===== src/rtl/gpio_mmio.sv =====
// Memory-mapped GPIO peripheral: button synchronizer + debouncer with press
// event latching (sticky pending flag, 16-bit press counter), CPU-writable
// LED bank, and a registered level interrupt on pending presses.
module gpio_mmio #(
    parameter int DEBOUNCE_CYCLES = 16,
    parameter int CNT_W           = 20,
    parameter int LED_W           = 6,
    parameter int LED_ACTIVE_LOW  = 1
) (
    input  logic             sys_clk,
    input  logic             sys_rst,
    input  logic             button_in,
    input  logic             bus_sel,
    input  logic             bus_we,
    input  logic             bus_re,
    input  logic [3:0]       bus_addr,
    input  logic [31:0]      bus_wdata,
    output logic [31:0]      bus_rdata,
    output logic             irq,
    output logic [LED_W-1:0] led
);

    localparam logic [CNT_W-1:0] CNT_MAX = CNT_W'(DEBOUNCE_CYCLES - 1);

    localparam logic [1:0] ADDR_LED    = 2'd0;
    localparam logic [1:0] ADDR_STATUS = 2'd1;
    localparam logic [1:0] ADDR_COUNT  = 2'd2;
    localparam logic [1:0] ADDR_IRQEN  = 2'd3;

    logic             sync1_q, sync1_d;
    logic             sync2_q, sync2_d;
    logic             stable_q, stable_d;
    logic [CNT_W-1:0] cnt_q, cnt_d;
    logic             pending_q, pending_d;
    logic [15:0]      press_cnt_q, press_cnt_d;
    logic             irq_en_q, irq_en_d;
    logic [LED_W-1:0] led_out_q, led_out_d;
    logic [31:0]      rdata_q, rdata_d;
    logic             irq_q, irq_d;

    logic             pressed_raw;
    logic             press_evt;
    logic             wr_en;
    logic             rd_en;
    logic [1:0]       reg_sel;
    logic             unused_bits;

    assign wr_en   = bus_sel & bus_we;
    assign rd_en   = bus_sel & bus_re;
    assign reg_sel = bus_addr[3:2];

    // Byte-lane bits of the address and write-data bits beyond the registers are ignored.
    assign unused_bits = ^{bus_addr[1:0], bus_wdata[31:LED_W]};

    // Two-flop synchronizer and debouncer: accept a new level only after it
    // has been seen for DEBOUNCE_CYCLES consecutive samples.
    always_comb begin
        sync1_d     = button_in;
        sync2_d     = sync1_q;
        pressed_raw = ~sync2_q;
        stable_d    = stable_q;
        cnt_d       = cnt_q;
        if (pressed_raw == stable_q) begin
            cnt_d = '0;
        end else if (cnt_q == CNT_MAX) begin
            stable_d = pressed_raw;
            cnt_d    = '0;
        end else begin
            cnt_d = cnt_q + 1'b1;
        end
        press_evt = stable_d & ~stable_q;
    end

    // Register writes; a press event on the same edge overrides the clear.
    always_comb begin
        led_out_d   = led_out_q;
        irq_en_d    = irq_en_q;
        pending_d   = pending_q;
        press_cnt_d = press_cnt_q;
        if (wr_en) begin
            case (reg_sel)
                ADDR_LED:    led_out_d = bus_wdata[LED_W-1:0];
                ADDR_STATUS: if (bus_wdata[1]) pending_d = 1'b0;
                ADDR_COUNT:  press_cnt_d = '0;
                ADDR_IRQEN:  irq_en_d = bus_wdata[0];
                default:     ;
            endcase
        end
        if (press_evt) begin
            pending_d   = 1'b1;
            press_cnt_d = press_cnt_d + 16'd1;
        end
    end

    // Registered read data from pre-write register values, and the interrupt level.
    always_comb begin
        rdata_d = '0;
        if (rd_en) begin
            case (reg_sel)
                ADDR_LED:    rdata_d = {{(32-LED_W){1'b0}}, led_out_q};
                ADDR_STATUS: rdata_d = {30'b0, pending_q, stable_q};
                ADDR_COUNT:  rdata_d = {16'b0, press_cnt_q};
                ADDR_IRQEN:  rdata_d = {31'b0, irq_en_q};
                default:     rdata_d = '0;
            endcase
        end
        irq_d = pending_q & irq_en_q;
    end

    // State registers with synchronous reset; synchronizer resets to released.
    always_ff @(posedge sys_clk) begin
        if (sys_rst) begin
            sync1_q     <= 1'b1;
            sync2_q     <= 1'b1;
            stable_q    <= 1'b0;
            cnt_q       <= '0;
            pending_q   <= 1'b0;
            press_cnt_q <= '0;
            irq_en_q    <= 1'b0;
            led_out_q   <= '0;
            rdata_q     <= '0;
            irq_q       <= 1'b0;
        end else begin
            sync1_q     <= sync1_d;
            sync2_q     <= sync2_d;
            stable_q    <= stable_d;
            cnt_q       <= cnt_d;
            pending_q   <= pending_d;
            press_cnt_q <= press_cnt_d;
            irq_en_q    <= irq_en_d;
            led_out_q   <= led_out_d;
            rdata_q     <= rdata_d;
            irq_q       <= irq_d;
        end
    end

    // LED pin polarity applied combinationally from the register.
    always_comb begin
        if (LED_ACTIVE_LOW != 0) led = ~led_out_q;
        else                     led = led_out_q;
    end

    assign bus_rdata = rdata_q;
    assign irq       = irq_q;

endmodule


===== config.mk =====
export PLATFORM = asap7
export DESIGN_NAME = gpio_mmio
export DESIGN_NICKNAME = d
export VERILOG_FILES = /design/src/rtl/gpio_mmio.sv
export SDC_FILE = /design/constraint.sdc
export NUM_CORES = 1
export LEC_CHECK = 0
export BUFFER_PORTS_ARGS = -buffer_cell BUFx2_ASAP7_75t_R
export CAP_MARGIN = 0
export CORE_UTILIZATION = 35
export CORNER = WC
export DETAILED_ROUTE_END_ITERATION = 10
export MAX_ROUTING_LAYER = M5
export PLACE_DENSITY = 0.68
export REMOVE_ABC_BUFFERS = 1
export SYNTH_ARGS = -nofsm -noshare
export SYNTH_HDL_FRONTEND = slang
export SYNTH_SLANG_ARGS = --single-unit
export TNS_END_PERCENT = 30

===== constraint.sdc =====
# times in ps, capacitances in fF
create_clock -name sys_clk -period 975 [get_ports sys_clk]
set_input_delay 146.25 -clock sys_clk [delete_from_list [all_inputs] [get_ports sys_clk]]
set_output_delay 146.25 -clock sys_clk [all_outputs]
set_load 1 [all_outputs]

===== asap7_excerpts/config.mk =====
# Some lines of asap7/config.mk
# A value set with ?= is a default, which the design's own settings replace.
export DONT_USE_CELLS          = *x1p*_ASAP7* *xp*_ASAP7*
export DONT_USE_CELLS          += SDF* ICG*
export IO_PLACER_H             ?= M4
export IO_PLACER_V             ?= M5
export MIN_ROUTING_LAYER       ?= M2
export MIN_CLK_ROUTING_LAYER   ?= M4
export MAX_ROUTING_LAYER       ?= M7

===== asap7_excerpts/tech.lef =====
# Some lines of asap7/lef/asap7_tech_1x_201209.lef
LAYER M2
  TYPE ROUTING ;
  DIRECTION HORIZONTAL ;
  WIDTH 0.018 ;
  PITCH 0.045 0.036 ;
END M2
LAYER M3
  TYPE ROUTING ;
  DIRECTION VERTICAL ;
  PITCH 0.036 ;
  WIDTH 0.018 ;
END M3
LAYER M4
  TYPE ROUTING ;
  DIRECTION HORIZONTAL ;
  PITCH 0.048 ;
  WIDTH 0.024 ;
END M4
LAYER M5
  TYPE ROUTING ;
  DIRECTION VERTICAL ;
  PITCH 0.048 ;
  WIDTH 0.024 ;
END M5
LAYER M6
  TYPE ROUTING ;
  DIRECTION HORIZONTAL ;
  PITCH 0.064 ;
  WIDTH 0.032 ;
END M6
LAYER M7
  TYPE ROUTING ;
  DIRECTION VERTICAL ;
  PITCH 0.064 ;
  WIDTH 0.032 ;
  TYPE ROUTING ;
  DIRECTION VERTICAL ;
END M7
# Some lines of asap7/lef/asap7sc7p5t_28_R_1x_220121a.lef
SITE asap7sc7p5t
  CLASS CORE ;
  SIZE 0.054 BY 0.270 ;
END asap7sc7p5t

===== asap7_excerpts/setRC.tcl =====
# Some lines of asap7/setRC.tcl
# kohm/um and fF/um, for estimates until the routed wires are extracted.
set_layer_rc -layer M2 -resistance 4.62311E-02 -capacitance 1.84542E-01
set_layer_rc -layer M3 -resistance 3.63251E-02 -capacitance 1.53955E-01
set_layer_rc -layer M4 -resistance 2.03083E-02 -capacitance 1.89434E-01
set_layer_rc -layer M5 -resistance 1.93005E-02 -capacitance 1.71593E-01
set_layer_rc -layer M6 -resistance 1.18619E-02 -capacitance 1.76146E-01
set_layer_rc -layer M7 -resistance 1.25311E-02 -capacitance 1.47030E-01
set_wire_rc -signal -resistance 3.23151E-02 -capacitance 1.73323E-01
set_wire_rc -clock -resistance 5.13971E-02 -capacitance 1.44549E-01

===== asap7_excerpts/cells.lib =====
/* An excerpt, not the whole library; the values are those that the flow read. It holds, for a
   selection of cell families, the type with the most instances after synthesis of the first run.
   Some cells of the worst setup path after synthesis of the first run are included. Some of that
   path's arcs have their delay table, with only the index points near the path's slews and loads.
   Where several tables fit an arc's edges, the slowest sets its delay; tables that set no delay on
   this path are left out. Further tables are examples, with their first few index points only.
   Units and nominal conditions, the same in each file, are given once. Other cells, attributes and
   tables are omitted. */
/* asap7/lib/NLDM/asap7sc7p5t_INVBUF_RVT_SS_nldm_220122.lib.gz */
library (asap7sc7p5t_INVBUF_RVT_SS_nldm_211120) {
  delay_model : table_lookup;
  capacitive_load_unit (1,ff);
  leakage_power_unit : "1pW";
  time_unit : "1ps";
  voltage_unit : "1V";
  nom_temperature : 100;
  nom_voltage : 0.63;
  operating_conditions (PVT_0P63V_100C) {
    process : 1;
    temperature : 100;
    voltage : 0.63;
  }
  cell (BUFx2_ASAP7_75t_R) {
    area : 0.0729;
    leakage_power () {
      value : 1885.9;
    }
    pin (Y) {
      direction : output;
      function : "A";
      max_capacitance : 92.16;
    }
    pin (A) {
      direction : input;
      capacitance : 0.5065;
      rise_capacitance : 0.5065;
      fall_capacitance : 0.506375;
    }
  }
  cell (INVx1_ASAP7_75t_R) {
    area : 0.04374;
    leakage_power () {
      value : 707.158;
    }
    pin (Y) {
      direction : output;
      function : "!A";
      max_capacitance : 46.08;
    }
    pin (A) {
      direction : input;
      capacitance : 0.578766;
      rise_capacitance : 0.578766;
      fall_capacitance : 0.578112;
    }
  }
}
/* asap7/lib/NLDM/asap7sc7p5t_SEQ_RVT_SS_nldm_220123.lib */
library (asap7sc7p5t_SEQ_RVT_SS_nldm_220123) {
  lu_table_template (delay_template_7x7) {
    variable_1 : input_net_transition;
    variable_2 : total_output_net_capacitance;
  }
  power_lut_template (passive_power_template_7x1) {
    variable_1 : input_transition_time;
  }
  cell (DFFHQNx1_ASAP7_75t_R) {
    area : 0.2916;
    leakage_power () {
      value : 3148.24;
    }
    pin (QN) {
      direction : output;
      function : "IQN";
      max_capacitance : 46.08;
      timing () {
        related_pin : "CLK";
        timing_sense : non_unate;
        timing_type : rising_edge;
        cell_fall (delay_template_7x7) {
          index_1 ("5, 10");
          index_2 ("2.88, 5.76");
          values ( \
            "90.3294, 109.369", \
            "92.1511, 111.196" \
          );
        }
      }
    }
    pin (CLK) {
      direction : input;
      capacitance : 0.446638;
      rise_capacitance : 0.446567;
      fall_capacitance : 0.446638;
      internal_power () {
        when : "(!D * !QN)";
        fall_power (passive_power_template_7x1) {
          index_1 ("5, 10, 20");
          values ( \
            "0.451302, 0.449199, 0.445102" \
          );
        }
      }
    }
    pin (D) {
      direction : input;
      capacitance : 0.524726;
      rise_capacitance : 0.524726;
      fall_capacitance : 0.518657;
    }
    ff (IQN,IQNN) {
      clocked_on : "CLK";
      next_state : "!D";
    }
  }
}
/* asap7/lib/NLDM/asap7sc7p5t_SIMPLE_RVT_SS_nldm_211120.lib.gz */
library (asap7sc7p5t_SIMPLE_RVT_SS_nldm_211120) {
  lu_table_template (delay_template_7x7_x1) {
    variable_1 : input_net_transition;
    variable_2 : total_output_net_capacitance;
  }
  cell (AND2x4_ASAP7_75t_R) {
    area : 0.1458;
    pin (Y) {
      direction : output;
      function : "(A * B)";
      max_capacitance : 184.32;
      timing () {
        related_pin : "B";
        timing_sense : positive_unate;
        timing_type : combinational;
        cell_rise (delay_template_7x7_x1) {
          index_1 ("5, 10, 20");
          index_2 ("2.88, 5.76");
          values ( \
            "26.8267, 32.4582", \
            "28.371, 33.9928", \
            "31.7077, 37.3114" \
          );
        }
      }
    }
    pin (A) {
      direction : input;
      capacitance : 0.952813;
      rise_capacitance : 0.952813;
      fall_capacitance : 0.933266;
    }
    pin (B) {
      direction : input;
      capacitance : 0.914873;
      rise_capacitance : 0.914334;
      fall_capacitance : 0.914873;
    }
  }
  cell (AND3x1_ASAP7_75t_R) {
    area : 0.08748;
    leakage_power () {
      value : 1507.8;
    }
    pin (Y) {
      direction : output;
      function : "(A * B * C)";
      max_capacitance : 46.08;
    }
    pin (A) {
      direction : input;
      capacitance : 0.548668;
      rise_capacitance : 0.547046;
      fall_capacitance : 0.548668;
    }
    pin (B) {
      direction : input;
      capacitance : 0.511133;
      rise_capacitance : 0.511133;
      fall_capacitance : 0.501984;
    }
    pin (C) {
      direction : input;
      capacitance : 0.510343;
      rise_capacitance : 0.510343;
      fall_capacitance : 0.499426;
    }
  }
  cell (NAND2x1_ASAP7_75t_R) {
    area : 0.08748;
    leakage_power () {
      value : 1019.9;
    }
    pin (Y) {
      direction : output;
      function : "(!A) + (!B)";
      max_capacitance : 46.08;
    }
    pin (A) {
      direction : input;
      capacitance : 0.924899;
      rise_capacitance : 0.924899;
      fall_capacitance : 0.89242;
    }
    pin (B) {
      direction : input;
      capacitance : 0.924444;
      rise_capacitance : 0.924352;
      fall_capacitance : 0.924444;
    }
  }
  cell (OR4x2_ASAP7_75t_R) {
    area : 0.11664;
    pin (Y) {
      direction : output;
      function : "(A) + (B) + (C) + (D)";
      max_capacitance : 92.16;
      timing () {
        related_pin : "B";
        timing_sense : positive_unate;
        timing_type : combinational;
        cell_fall (delay_template_7x7_x1) {
          index_1 ("40, 80");
          index_2 ("2.88, 5.76");
          values ( \
            "81.2867, 92.6951", \
            "89.7915, 101.132" \
          );
        }
      }
    }
    pin (A) {
      direction : input;
      capacitance : 0.552405;
      rise_capacitance : 0.552405;
      fall_capacitance : 0.549539;
    }
    pin (B) {
      direction : input;
      capacitance : 0.507768;
      rise_capacitance : 0.502004;
      fall_capacitance : 0.507768;
    }
    pin (C) {
      direction : input;
      capacitance : 0.505396;
      rise_capacitance : 0.498599;
      fall_capacitance : 0.505396;
    }
    pin (D) {
      direction : input;
      capacitance : 0.523285;
      rise_capacitance : 0.51394;
      fall_capacitance : 0.523285;
    }
  }
  cell (OR5x1_ASAP7_75t_R) {
    area : 0.11664;
    pin (Y) {
      direction : output;
      function : "(A) + (B) + (C) + (D) + (E)";
      max_capacitance : 46.08;
      timing () {
        related_pin : "E";
        timing_sense : positive_unate;
        timing_type : combinational;
        cell_fall (delay_template_7x7_x1) {
          index_1 ("20, 40, 80");
          index_2 ("0.72, 1.44, 2.88");
          values ( \
            "73.7134, 80.7947, 91.9709", \
            "76.7967, 83.8743, 95.0801", \
            "81.9727, 89.0235, 100.183" \
          );
        }
      }
    }
    pin (A) {
      direction : input;
      capacitance : 0.483058;
      rise_capacitance : 0.483058;
      fall_capacitance : 0.480976;
    }
    pin (B) {
      direction : input;
      capacitance : 0.434739;
      rise_capacitance : 0.428503;
      fall_capacitance : 0.434739;
    }
    pin (C) {
      direction : input;
      capacitance : 0.433194;
      rise_capacitance : 0.425076;
      fall_capacitance : 0.433194;
    }
    pin (D) {
      direction : input;
      capacitance : 0.434474;
      rise_capacitance : 0.424912;
      fall_capacitance : 0.434474;
    }
    pin (E) {
      direction : input;
      capacitance : 0.47167;
      rise_capacitance : 0.461119;
      fall_capacitance : 0.47167;
    }
  }
  cell (XOR2x2_ASAP7_75t_R) {
    area : 0.16038;
    pin (Y) {
      direction : output;
      function : "(A * !B) + (!A * B)";
      max_capacitance : 92.16;
      timing () {
        related_pin : "B";
        timing_sense : negative_unate;
        timing_type : combinational;
        when : "A";
        cell_rise (delay_template_7x7_x1) {
          index_1 ("40, 80");
          index_2 ("1.44, 2.88, 5.76");
          values ( \
            "59.9333, 65.8999, 76.2168", \
            "69.838, 75.7896, 86.1243" \
          );
        }
      }
    }
    pin (A) {
      direction : input;
      capacitance : 0.847255;
      rise_capacitance : 0.783507;
      fall_capacitance : 0.847255;
    }
    pin (B) {
      direction : input;
      capacitance : 0.901156;
      rise_capacitance : 0.901156;
      fall_capacitance : 0.893152;
    }
  }
}

* Cells and area after synthesis of the first run, for the excerpt's cell types
Cells by type:
- DFFHQNx1 | count 64, area of all instances 18.662 µm²
- BUFx2 | count 44, area of all instances 3.208 µm²
- INVx1 | count 38, area of all instances 1.662 µm²
- AND3x1 | count 26, area of all instances 2.274 µm²
- NAND2x1 | count 26, area of all instances 2.274 µm²
- OR5x1 | count 7, area of all instances 0.816 µm²
- XOR2x2 | count 5, area of all instances 0.802 µm²
- AND2x4 | count 1, area of all instances 0.146 µm²
- OR4x2 | count 1, area of all instances 0.117 µm²
- other types (22) | count 138, area of all instances 14.434 µm²
- all cells | count 350, area of all instances 44.396 µm²

* Worst setup path after synthesis of the first run, arc by arc
No wires, ideal clock.
Start of the path: kind register to register, launch clock arrival 0.0 ps
Arcs:
- DFFHQNx1 | pins CLK to QN, edge in and out rise to fall, input transition 0.0 ps, fanout 5, load 3.69 fF, cell delay 93.9 ps, arrival at the output 93.9 ps
- OR5x2 | pins D to Y, edge in and out fall to fall, input transition 62.5 ps, fanout 7, load 3.93 fF, cell delay 107.9 ps, arrival at the output 201.8 ps
- OR4x2 | pins B to Y, edge in and out fall to fall, input transition 47.0 ps, fanout 8, load 4.36 fF, cell delay 88.6 ps, arrival at the output 290.4 ps
- OR5x1 | pins E to Y, edge in and out fall to fall, input transition 43.7 ps, fanout 3, load 2.27 fF, cell delay 90.8 ps, arrival at the output 381.2 ps
- XOR2x2 | pins B to Y, edge in and out fall to rise, input transition 43.0 ps, fanout 1, load 0.91 fF, cell delay 58.5 ps, arrival at the output 439.7 ps
- AND2x4 | pins B to Y, edge in and out rise to rise, input transition 17.0 ps, fanout 1, load 0.52 fF, cell delay 26.1 ps, arrival at the output 465.8 ps
End of the path: data arrival time 465.8 ps, required time 947.4 ps, setup slack 481.6 ps

==> results of run 1 <==
-- cell type report --
type / count / area (µm²)
Clock inverter: 3 / 0.277
Inverter: 38 / 1.66
Tap cell: 82 / 2.39
Sequential cell: 64 / 18.7
Multi-Input combinational cell: 203 / 20.8
Clock buffer: 13 / 2.20
Tie cell: 16 / 0.700
Fill cell: 578 / 74.9
Timing Repair Buffer: 37 / 2.70
-- registers in the layout (all words and copies together), names as in the netlist --
register	flops
cnt_q	20
bus_rdata	16
press_cnt_q	16
led_out_q	6
irq	1
irq_en_q	1
pending_q	1
stable_q	1
sync1_q	1
sync2_q	1
-- Yosys cell counts --
cell type / count / area [µm²]
AND2x2: 10 / 0.875
AND2x4: 1 / 0.146
AND3x1: 26 / 2.27
AND3x2: 4 / 0.408
AND4x1: 14 / 1.43
AND5x1: 3 / 0.350
AO21x1: 9 / 0.787
AOI211x1: 2 / 0.350
AOI21x1: 2 / 0.233
BUFx2: 44 / 3.21
DFFHQNx1: 64 / 18.7
INVx1: 38 / 1.66
NAND2x1: 26 / 2.27
NAND3x1: 2 / 0.321
NOR2x1: 16 / 1.40
NOR3x1: 4 / 0.642
OA211x2: 14 / 1.63
OA21x2: 13 / 1.33
OA31x2: 1 / 0.219
OAI21x1: 5 / 0.583
OAI22x1: 1 / 0.146
OR2x2: 6 / 0.525
OR2x4: 3 / 0.350
OR3x1: 13 / 1.14
OR4x1: 12 / 1.22
OR4x2: 1 / 0.117
OR5x1: 7 / 0.816
OR5x2: 1 / 0.131
TIELOx1: 1 / 0.0437
XNOR2x2: 2 / 0.321
XOR2x2: 5 / 0.802
-- through the flow --
stage | setup slack [ps] | total power, mW | utilization (%) | std cells | hold WS, ps
CTS | 451 | 0.129 | 39.7 | 456 | 69.7
finish | 449 | 0.128 | 39.7 | 456 | 69.5
global route | 437 | 0.131 | 39.7 | 456 | 71.1
floorplan | 459 | 0.0676 | - | 321 | 67.4
global placement | 351 | 0.0697 | 37.7 | 440 | 69.8
detailed placement | 349 | 0.0698 | 37.7 | 440 | 68.8
-- logic make-up after synthesis --
| kind of cell | count (synthesis) | share of synthesized area [%] |
|---|---|---|
| AO/OA/AOI/OAI | 47 | 11.9 |
| XOR/XNOR | 7 | 2.53 |
| flip-flops | 64 | 42.0 |
| AND/OR/NAND/NOR | 149 | 32.5 |
| other | 1 | 0.0985 |
| buffers and inverters | 82 | 11.0 |
-- power groups by stage --
| stage | clock network (mW) | registers (mW) | logic (mW) |
|---|---|---|---|
| finish | 0.0607 | 0.0620 | 0.00540 |
| global route | 0.0630 | 0.0619 | 0.00571 |
| CTS | 0.0613 | 0.0620 | 0.00540 |
| detailed placement | 0 | 0.0644 | 0.00539 |
| global placement | 0 | 0.0644 | 0.00535 |
| floorplan | 0 | 0.0644 | 0.00323 |
-- metal layers --
metal	track usage, %	vias to the layer above
M7	-	-
M6	-	0
M5	2.14	0
M4	2.16	48
M3	9.68	119
M2	10.2	1466
M1	-	1193
-- worst max path at each step --
| stage | endpoint | start | slack (ps) | depth (start not counted) |
|---|---|---|---|---|
| floorplan | press_cnt_q[7] | bus_addr[2] | 459 | 5 |
| global placement | press_cnt_q[6] | bus_addr[3] | 351 | 6 |
| detailed placement | press_cnt_q[6] | bus_addr[3] | 349 | 6 |
| CTS | press_cnt_q[6] | bus_addr[3] | 451 | 6 |
| global route | press_cnt_q[6] | bus_addr[3] | 437 | 6 |
| finish | press_cnt_q[6] | bus_addr[3] | 449 | 6 |
==> results.json, run 1 <==
{
  "cts_max_level": 3,
  "m3_length_um": 339,
  "ant_nets": 0,
  "cts_root_buffer": "BUFx4",
  "wl_per_cell_um": 1.53,
  "internal_power_mw": 0.100,
  "drt_pass1_iterations": 4,
  "syn-instance-count": 350,
  "reg2reg_to": "cnt_q[16]",
  "nets": 411,
  "hold_path_end": "sync2_q",
  "start_kind": "input port",
  "wirelength_um": 697,
  "viasPerCell": 6.20,
  "ys_warn_count": 1,
  "drive_gt1_share_pct": 30.5,
  "reg2regPathDepth": 5,
  "crit_path_end_kind": "register",
  "wl_m2_um": 286,
  "cts_tree": "built",
  "dp_hpwl_um": 497,
  "cts_setup_buffers": 0,
  "timing.rr.start": "cnt_q[3]",
  "status": "completed",
  "maxSlewViolCount": 0,
  "p_leak_nw": 626,
  "areaGrowthSynthToFinish_pct": 11.3,
  "die_area_um2": 176,
  "combPwrFrac_pct": 4.2,
  "worstHoldPathType": "register to register",
  "layout_common_cells": "DFFHQNx1 (64), INVx1 (38), BUFx2 (37)",
  "rsz0062_at_grt": "no",
  "ys_seq_elements": 64,
  "synth_seq_area_share_pct": 42.0,
  "ys_types": 31,
  "drt_iter0_drc": 64,
  "post_cts_resized": 0,
  "crit_chain": "BUFx2, INVx1, OA31x2, NAND3x1, OR5x1, AND3x1",
  "syn_area_um2": 44.4,
  "clkLatencyLatePin_ps": 92,
  "highest_layer": "M5",
  "cp_max_fo": 17,
  "netSwitchingFraction_pct": 21.1,
  "cts_inserted_buffers": 9,
  "pin_count": 81,
  "seqPwrFrac_pct": 48.4,
  "grt_pass1_vias": 2690,
  "start_util_pct": 35.7,
  "cts_max_path_buffers": 2,
  "min_period_ps": 526,
  "route.m4.wl_um": 40,
  "io_buffers": 36,
  "power_frac_clock_pct": 47.4,
  "setup_viol": 0,
  "gp_congestion": 0.585,
  "core_area_um2": 124,
  "min_from": "sync1_q",
  "grtUsageTotal_pct": 6.42,
  "diodes": 0,
  "slowest_stage": "NAND3x1",
  "powerDensity_nw_per_um2": 2590,
  "dpl_cell_area_um2": 46.9,
  "die_x_um": 13.3,
  "vias": 2826,
  "critPathMaxStageDelay_ps": 111,
  "worst_slew_pin_slew_ps": 219,
  "final_cell_area_um2": 49.4,
  "p_sw_mw": 0.0270,
  "grt_pass1_wl_mm": 1.16,
  "cts.sinks": 64,
  "max-cap-violations": 0,
  "die_y_um": 13.3,
  "drc": 0,
  "clock_skew_ps": 5.45,
  "clk_pin_slew_worst_paths_ps": 32,
  "mostFrequentLayoutCell": "DFFHQNx1",
  "final_hold_viol_count": 0,
  "crit_required_ps": 1044,
  "rows": 41,
  "avgSynthCellArea_um2": 0.127,
  "min_path_cells": 1,
  "path_class": "input port to register",
  "slew_headroom_pct": 31.6,
  "cp.arrival_ps": 595,
  "grt_max_degree": 21,
  "grt_overflow_total": 0,
  "finalSetupTns_ps": 0,
  "cp_num_buf_inv": 2,
  "ir_worst_vdd_uv": 1660,
  "post-route-period-util_pct": 54.0,
  "ctsHoldBuffers": 0,
  "fmax_mhz": 1900,
  "regToRegSetupSlack_ps": 458,
  "crit_family": "simple AND/OR/NAND/NOR gates"
}
No activity file was read; power rests on OpenSTA's default activity.
==> run 2: changes to the inputs <==
--- a/config.mk
+++ b/config.mk
@@ -11,7 +11,7 @@
 export CORNER = WC
 export DETAILED_ROUTE_END_ITERATION = 10
 export MAX_ROUTING_LAYER = M5
-export PLACE_DENSITY = 0.68
+export PLACE_DENSITY = 0.7
 export REMOVE_ABC_BUFFERS = 1
 export SYNTH_ARGS = -nofsm -noshare
 export SYNTH_HDL_FRONTEND = slang
==> constraint.sdc (replaced) <==
# times in ps, capacitances in fF
create_clock -name sys_clk -period 430 [get_ports sys_clk]
set_input_delay 64.5 -clock sys_clk [delete_from_list [all_inputs] [get_ports sys_clk]]
set_output_delay 64.5 -clock sys_clk [all_outputs]
set_load 1 [all_outputs]
==> run 2 against run 1 <==
The flow now finishes with violations (negative setup slack). Critical endpoint is now cnt_q[15]. Global-route usage is 0.52 points higher. Sequential power up 130%. Combinational power rose by 140%. Highest routed layer unchanged. Largest power group unchanged. Flip-flop and latch count unchanged. Clock skew rose by 0.12 ps.
==> results.json, run 2 (same netlist as run 1, synthesis figures left out) <==
{
  "status": "finished with violations",
  "violations": "negative setup slack",
  "power_mw": 0.258,
  "viasPerCell": 6.14,
  "clk_pin_slew_worst_paths_ps": 30,
  "wl_m2_um": 301,
  "reg2regPathDepth": 6,
  "grt_overflow_total": 0,
  "worstHoldPathType": "input port to register",
  "vias": 2991,
  "final_cell_area_um2": 51.2,
  "start_util_pct": 35.7,
  "slowest_stage": "OR5x2",
  "max-cap-violations": 0,
  "crit_chain": "OR5x2, OR4x2, BUFx3, OR4x1, NAND2x1, AND3x2",
  "crit_required_ps": 500,
  "worst_slew_pin_slew_ps": 158,
  "drc": 0,
  "start_kind": "register",
  "rows": 41,
  "cts.sinks": 64,
  "grt_max_degree": 19,
  "fin_ws_ps": -7.47,
  "io_buffers": 36,
  "num-fill-cells": 575,
  "grt_pass1_wl_mm": 1.24,
  "clkLatencyLatePin_ps": 91,
  "nets": 443,
  "cts_max_path_buffers": 2,
  "min_period_ps": 437,
  "pre_cts_ws_ps": -14.6,
  "regArea_um2": 18.7,
  "gp_congestion": 0.583,
  "ant_nets": 0,
  "areaGrowthSynthToFinish_pct": 15.4,
  "post-route-period-util_pct": 102,
  "powerDensity_nw_per_um2": 5040,
  "critPathMaxStageDelay_ps": 91,
  "path_class": "register to register",
  "ir_worst_vdd_uv": 3270,
  "dpl_cell_area_um2": 49.3,
  "m3_length_um": 336,
  "cts_inserted_buffers": 9,
  "final_hold_viol_count": 0,
  "mostFrequentLayoutCell": "BUFx2",
  "dp_hpwl_um": 540,
  "grt_pass1_vias": 2904,
  "wirelength_um": 724,
  "die_x_um": 13.3,
  "crit_path_end_kind": "register",
  "largest_register": "cnt_q",
  "cts_root_buffer": "BUFx4",
  "grtUsageTotal_pct": 6.94,
  "layout_common_cells": "BUFx2 (67), DFFHQNx1 (64), INVx1 (38)",
  "diodes": 0,
  "drt_iter0_drc": 31,
  "drt_pass1_iterations": 4,
  "largest_register_ffs": 20,
  "cp.arrival_ps": 508,
  "die_y_um": 13.3,
  "cp_num_buf_inv": 1,
  "cts_tree": "built",
  "pin_count": 81,
  "core_area_um2": 124,
  "multi_input_area_um2": 20.8,
  "min_path_cells": 2,
  "clock_skew_ps": 5.57,
  "crit_family": "simple AND/OR/NAND/NOR gates",
  "die_area_um2": 176,
  "setup_viol": 4,
  "wl_per_cell_um": 1.49,
  "route.m4.wl_um": 52,
  "cp_max_fo": 6,
  "slew_headroom_pct": 50.7,
  "p_leak_nw": 665,
  "cts_max_level": 3,
  "rsz0062_at_grt": "yes",
  "drive_gt1_share_pct": 36.0,
  "crit_cells": 6,
  "maxSlewViolCount": 0,
  "fmax_mhz": 2290
}
## run 2: changes by cell type in the layout (fill, tap and decap cells not counted)
cell | previous run | this run
BUFx2 | 37 | 67
BUFx3 | 0 | 1
AND4x1 | 14 | 13
BUFx10 | 2 | 3
INVx5 | 2 | 0
AND4x2 | 0 | 1
BUFx4f | 0 | 1
BUFx24 | 2 | 0
BUFx6f | 0 | 2
## run 2: power breakdown
| part | leakage (nW) | switching (mW) | internal (mW) | total [mW] |
|---|---|---|---|---|
| logic | 471 | 0.00735 | 0.00512 | 0.0129 |
| clock network | 31.5 | 0.0470 | 0.0579 | 0.105 |
| registers | 163 | 0.000716 | 0.140 | 0.140 |
| total | 665 | 0.0551 | 0.203 | 0.258 |
## run 2: per-layer routing
metal  global-route usage, %  share of wire [%]
M3                      9.93                 46
M7                         -                  0
M6                         -                  0
M5                      2.05                4.6
M4                      2.81                7.2
M2                      11.5                 42
## run 2: timing repair
item                                    CTS  global route
endpoints found under the hold margin     0             2
hold buffers                              0             1
setup buffers                             1             0
cloned                                    0             0
endpoints found under the setup margin    4             8
pin swaps                                 2             1
gates resized for setup                   1             1
## run 2: final cells by class
class	count	share of cell area, %
Inverter	38	3.24
Clock buffer	14	3.36
Tie cell	16	1.37
Timing Repair Buffer	69	10.1
Sequential cell	64	36.4
Clock inverter	1	0.142
Multi-Input combinational cell	203	40.7
Tap cell	82	4.67
## run 2: per-stage QoR
step	cells	hold slack, ps	util, %	TNS (ps)
2_1_floorplan	321	55.8	-	-257
3_3_place_gp	470	69.2	39.6	-35.9
4_1_cts	486	0.414	41.1	-18.9
5_1_grt	487	1.31	41.2	-43.0
6_report	487	7.33	41.2	-18.0
3_5_place_dp	470	69.1	39.6	-34.4
## run 2: worst paths after layout
kind / start / to / slack [ps]
setup / recovery: cnt_q[3] / cnt_q[15] / -7
hold / removal: button_in / sync1_q / 7
setup reg to reg: cnt_q[3] / cnt_q[15] / -7
hold reg to reg: sync1_q / sync2_q / 65
## run 2: worst reg2reg max path, delay by kind of cell (launching register included)
family        cells  stage delay [ps]
flops             1               84
buf+inv           1               40
simple gates      5              294
==> run 3: changes to the inputs <==
--- a/config.mk
+++ b/config.mk
@@ -7,11 +7,11 @@
 export LEC_CHECK = 0
 export BUFFER_PORTS_ARGS = -buffer_cell BUFx2_ASAP7_75t_R
 export CAP_MARGIN = 0
-export CORE_UTILIZATION = 35
+export CORE_UTILIZATION = 49
 export CORNER = WC
 export DETAILED_ROUTE_END_ITERATION = 10
 export MAX_ROUTING_LAYER = M5
-export PLACE_DENSITY = 0.7
+export PLACE_DENSITY = 0.88
 export REMOVE_ABC_BUFFERS = 1
 export SYNTH_ARGS = -nofsm -noshare
 export SYNTH_HDL_FRONTEND = slang
==> run 3 against run 2 <==
The flow still finishes with violations (negative setup slack). Sequential share of layout area up 0.43 points. Clock power down 23%. Largest power group unchanged. Critical path depth down 1. Utilization up 17 points. Highest routed layer unchanged.
==> results.json, run 3 (same netlist as run 1, synthesis figures left out) <==
{
  "die_y_um": 11.5,
  "violations": "negative setup slack",
  "drc": 0,
  "cp_max_fo": 3,
  "crit_family": "simple AND/OR/NAND/NOR gates",
  "final_hold_viol_count": 0,
  "path_class": "register to register",
  "cp.arrival_ps": 517,
  "m3_length_um": 350,
  "pin_count": 81,
  "clk_pin_slew_worst_paths_ps": 49,
  "critPathMaxStageDelay_ps": 92,
  "min_from": "bus_wdata[3]",
  "max-cap-violations": 0,
  "crit_path_end_kind": "register",
  "grt_overflow_total": 0,
  "cp_num_buf_inv": 0,
  "wl_m2_um": 266,
  "wirelength_um": 714,
  "cts_inserted_buffers": 9,
  "timing.rr.start": "cnt_q[0]",
  "powerDensity_nw_per_um2": 4610,
  "crit_required_ps": 503,
  "critPathLaunch": "cnt_q[0]",
  "cts_max_path_buffers": 2,
  "cts_tree": "built",
  "cts.sinks": 64,
  "vias": 2993,
  "hold_slack_ps": 13.9,
  "internal_power_mw": 0.178,
  "clock_skew_ps": 7.92,
  "grt_pass1_wl_mm": 1.18,
  "drt_pass1_iterations": 4,
  "worstHoldPathType": "input port to register",
  "areaGrowthSynthToFinish_pct": 14.1,
  "largest_register": "cnt_q",
  "route.m4.wl_um": 59,
  "start_util_pct": 51.2,
  "cts_max_level": 3,
  "p_sw_mw": 0.0549,
  "rsz0062_at_grt": "yes",
  "maxSlewViolCount": 0,
  "drive_gt1_share_pct": 36.7,
  "pre_cts_ws_ps": -13.8,
  "grt_pass1_vias": 2891,
  "netSwitchingFraction_pct": 23.5,
  "io_buffers": 36,
  "clkLatencyLatePin_ps": 94,
  "start_kind": "register",
  "cts_root_buffer": "BUFx2",
  "die_area_um2": 133,
  "fmax_mhz": 2250,
  "die_x_um": 11.5,
  "largest_register_ffs": 20,
  "power_frac_clock_pct": 34.6,
  "grtUsageTotal_pct": 8.64,
  "fin_ws_ps": -13.7,
  "status": "finished with violations",
  "core_area_um2": 86.8,
  "post-route-period-util_pct": 103,
  "p_leak_nw": 658,
  "layout_common_cells": "BUFx2 (80), DFFHQNx1 (64), INVx1 (38)",
  "crit_chain": "OR5x2, OR4x2, OR5x1, XOR2x2, AND2x4",
  "ant_nets": 0,
  "viasPerCell": 6.27,
  "grt_max_degree": 19,
  "gp_congestion": 0.593,
  "setup_viol": 5,
  "dpl_cell_area_um2": 48.9,
  "seqPwrFrac_pct": 59.8,
  "worst_slew_pin_slew_ps": 156,
  "diodes": 0,
  "combPwrFrac_pct": 5.6,
  "final_cell_area_um2": 50.6,
  "drt_iter0_drc": 77,
  "dp_hpwl_um": 547,
  "min_period_ps": 444,
  "finalSetupTns_ps": -48.7,
  "slew_headroom_pct": 51.2,
  "ir_worst_vdd_uv": 1640,
  "slowest_stage": "OR5x2",
  "mostFrequentLayoutCell": "BUFx2",
  "wl_per_cell_um": 1.50,
  "nets": 447,
  "num-fill-cells": 407,
  "rows": 34
}
-- run 3: worst paths after layout --
path | slack, ps | end | cells past startpoint
max | -14 | cnt_q[16] | 5
min | 14 | led_out_q[3] | 2
max reg2reg | -14 | cnt_q[16] | 5
min reg2reg | 68 | sync2_q | 1
-- run 3: timing repair --
| action | 4_1_cts | 5_1_grt |
|---|---|---|
| pin swaps | 1 | 6 |
| hold endpoints to repair | 3 | 0 |
| setup buffers | 0 | 1 |
| gates resized for setup | 1 | 3 |
| hold buffers | 4 | 0 |
| gates cloned | 0 | 0 |
| endpoints found under the setup margin | 5 | 14 |
-- run 3: cell type report --
class	instances	area (µm²)	area share, %
clock buffer	13	1.17	2.30
clock inverter	2	0.146	0.288
inverter	38	1.66	3.28
multi-input combinational	203	20.8	41.1
sequential	64	18.7	36.9
tap	68	1.98	3.92
tie	16	0.700	1.38
timing repair buffer	73	5.48	10.8
-- run 3: power by group through the flow --
stage	sequential (mW)	combinational, mW	clock, mW
after CTS	0.140	0.0130	0.0814
after global routing	0.140	0.0138	0.0851
after detailed placement	0.146	0.0125	0
after global placement	0.146	0.0124	0
final	0.140	0.0131	0.0808
after floorplan	0.146	0.00686	0
-- run 3: metal layers --
metal / global-route usage, % / vias to the layer above / part of all wire [%]
M1: - / 1264 / -
M2: 13.1 / 1533 / 37
M3: 13.6 / 156 / 49
M4: 2.45 / 40 / 8.3
M5: 3.18 / 0 / 5.3
M6: - / 0 / 0
M7: - / - / 0
-- run 3: through the flow --
step	power, mW	instances	utilization [%]
2_1_floorplan	0.153	321	-
4_1_cts	0.234	476	58.2
3_3_place_gp	0.158	457	56.3
5_1_grt	0.239	477	58.4
3_5_place_dp	0.158	457	56.3
6_report	0.234	477	58.4
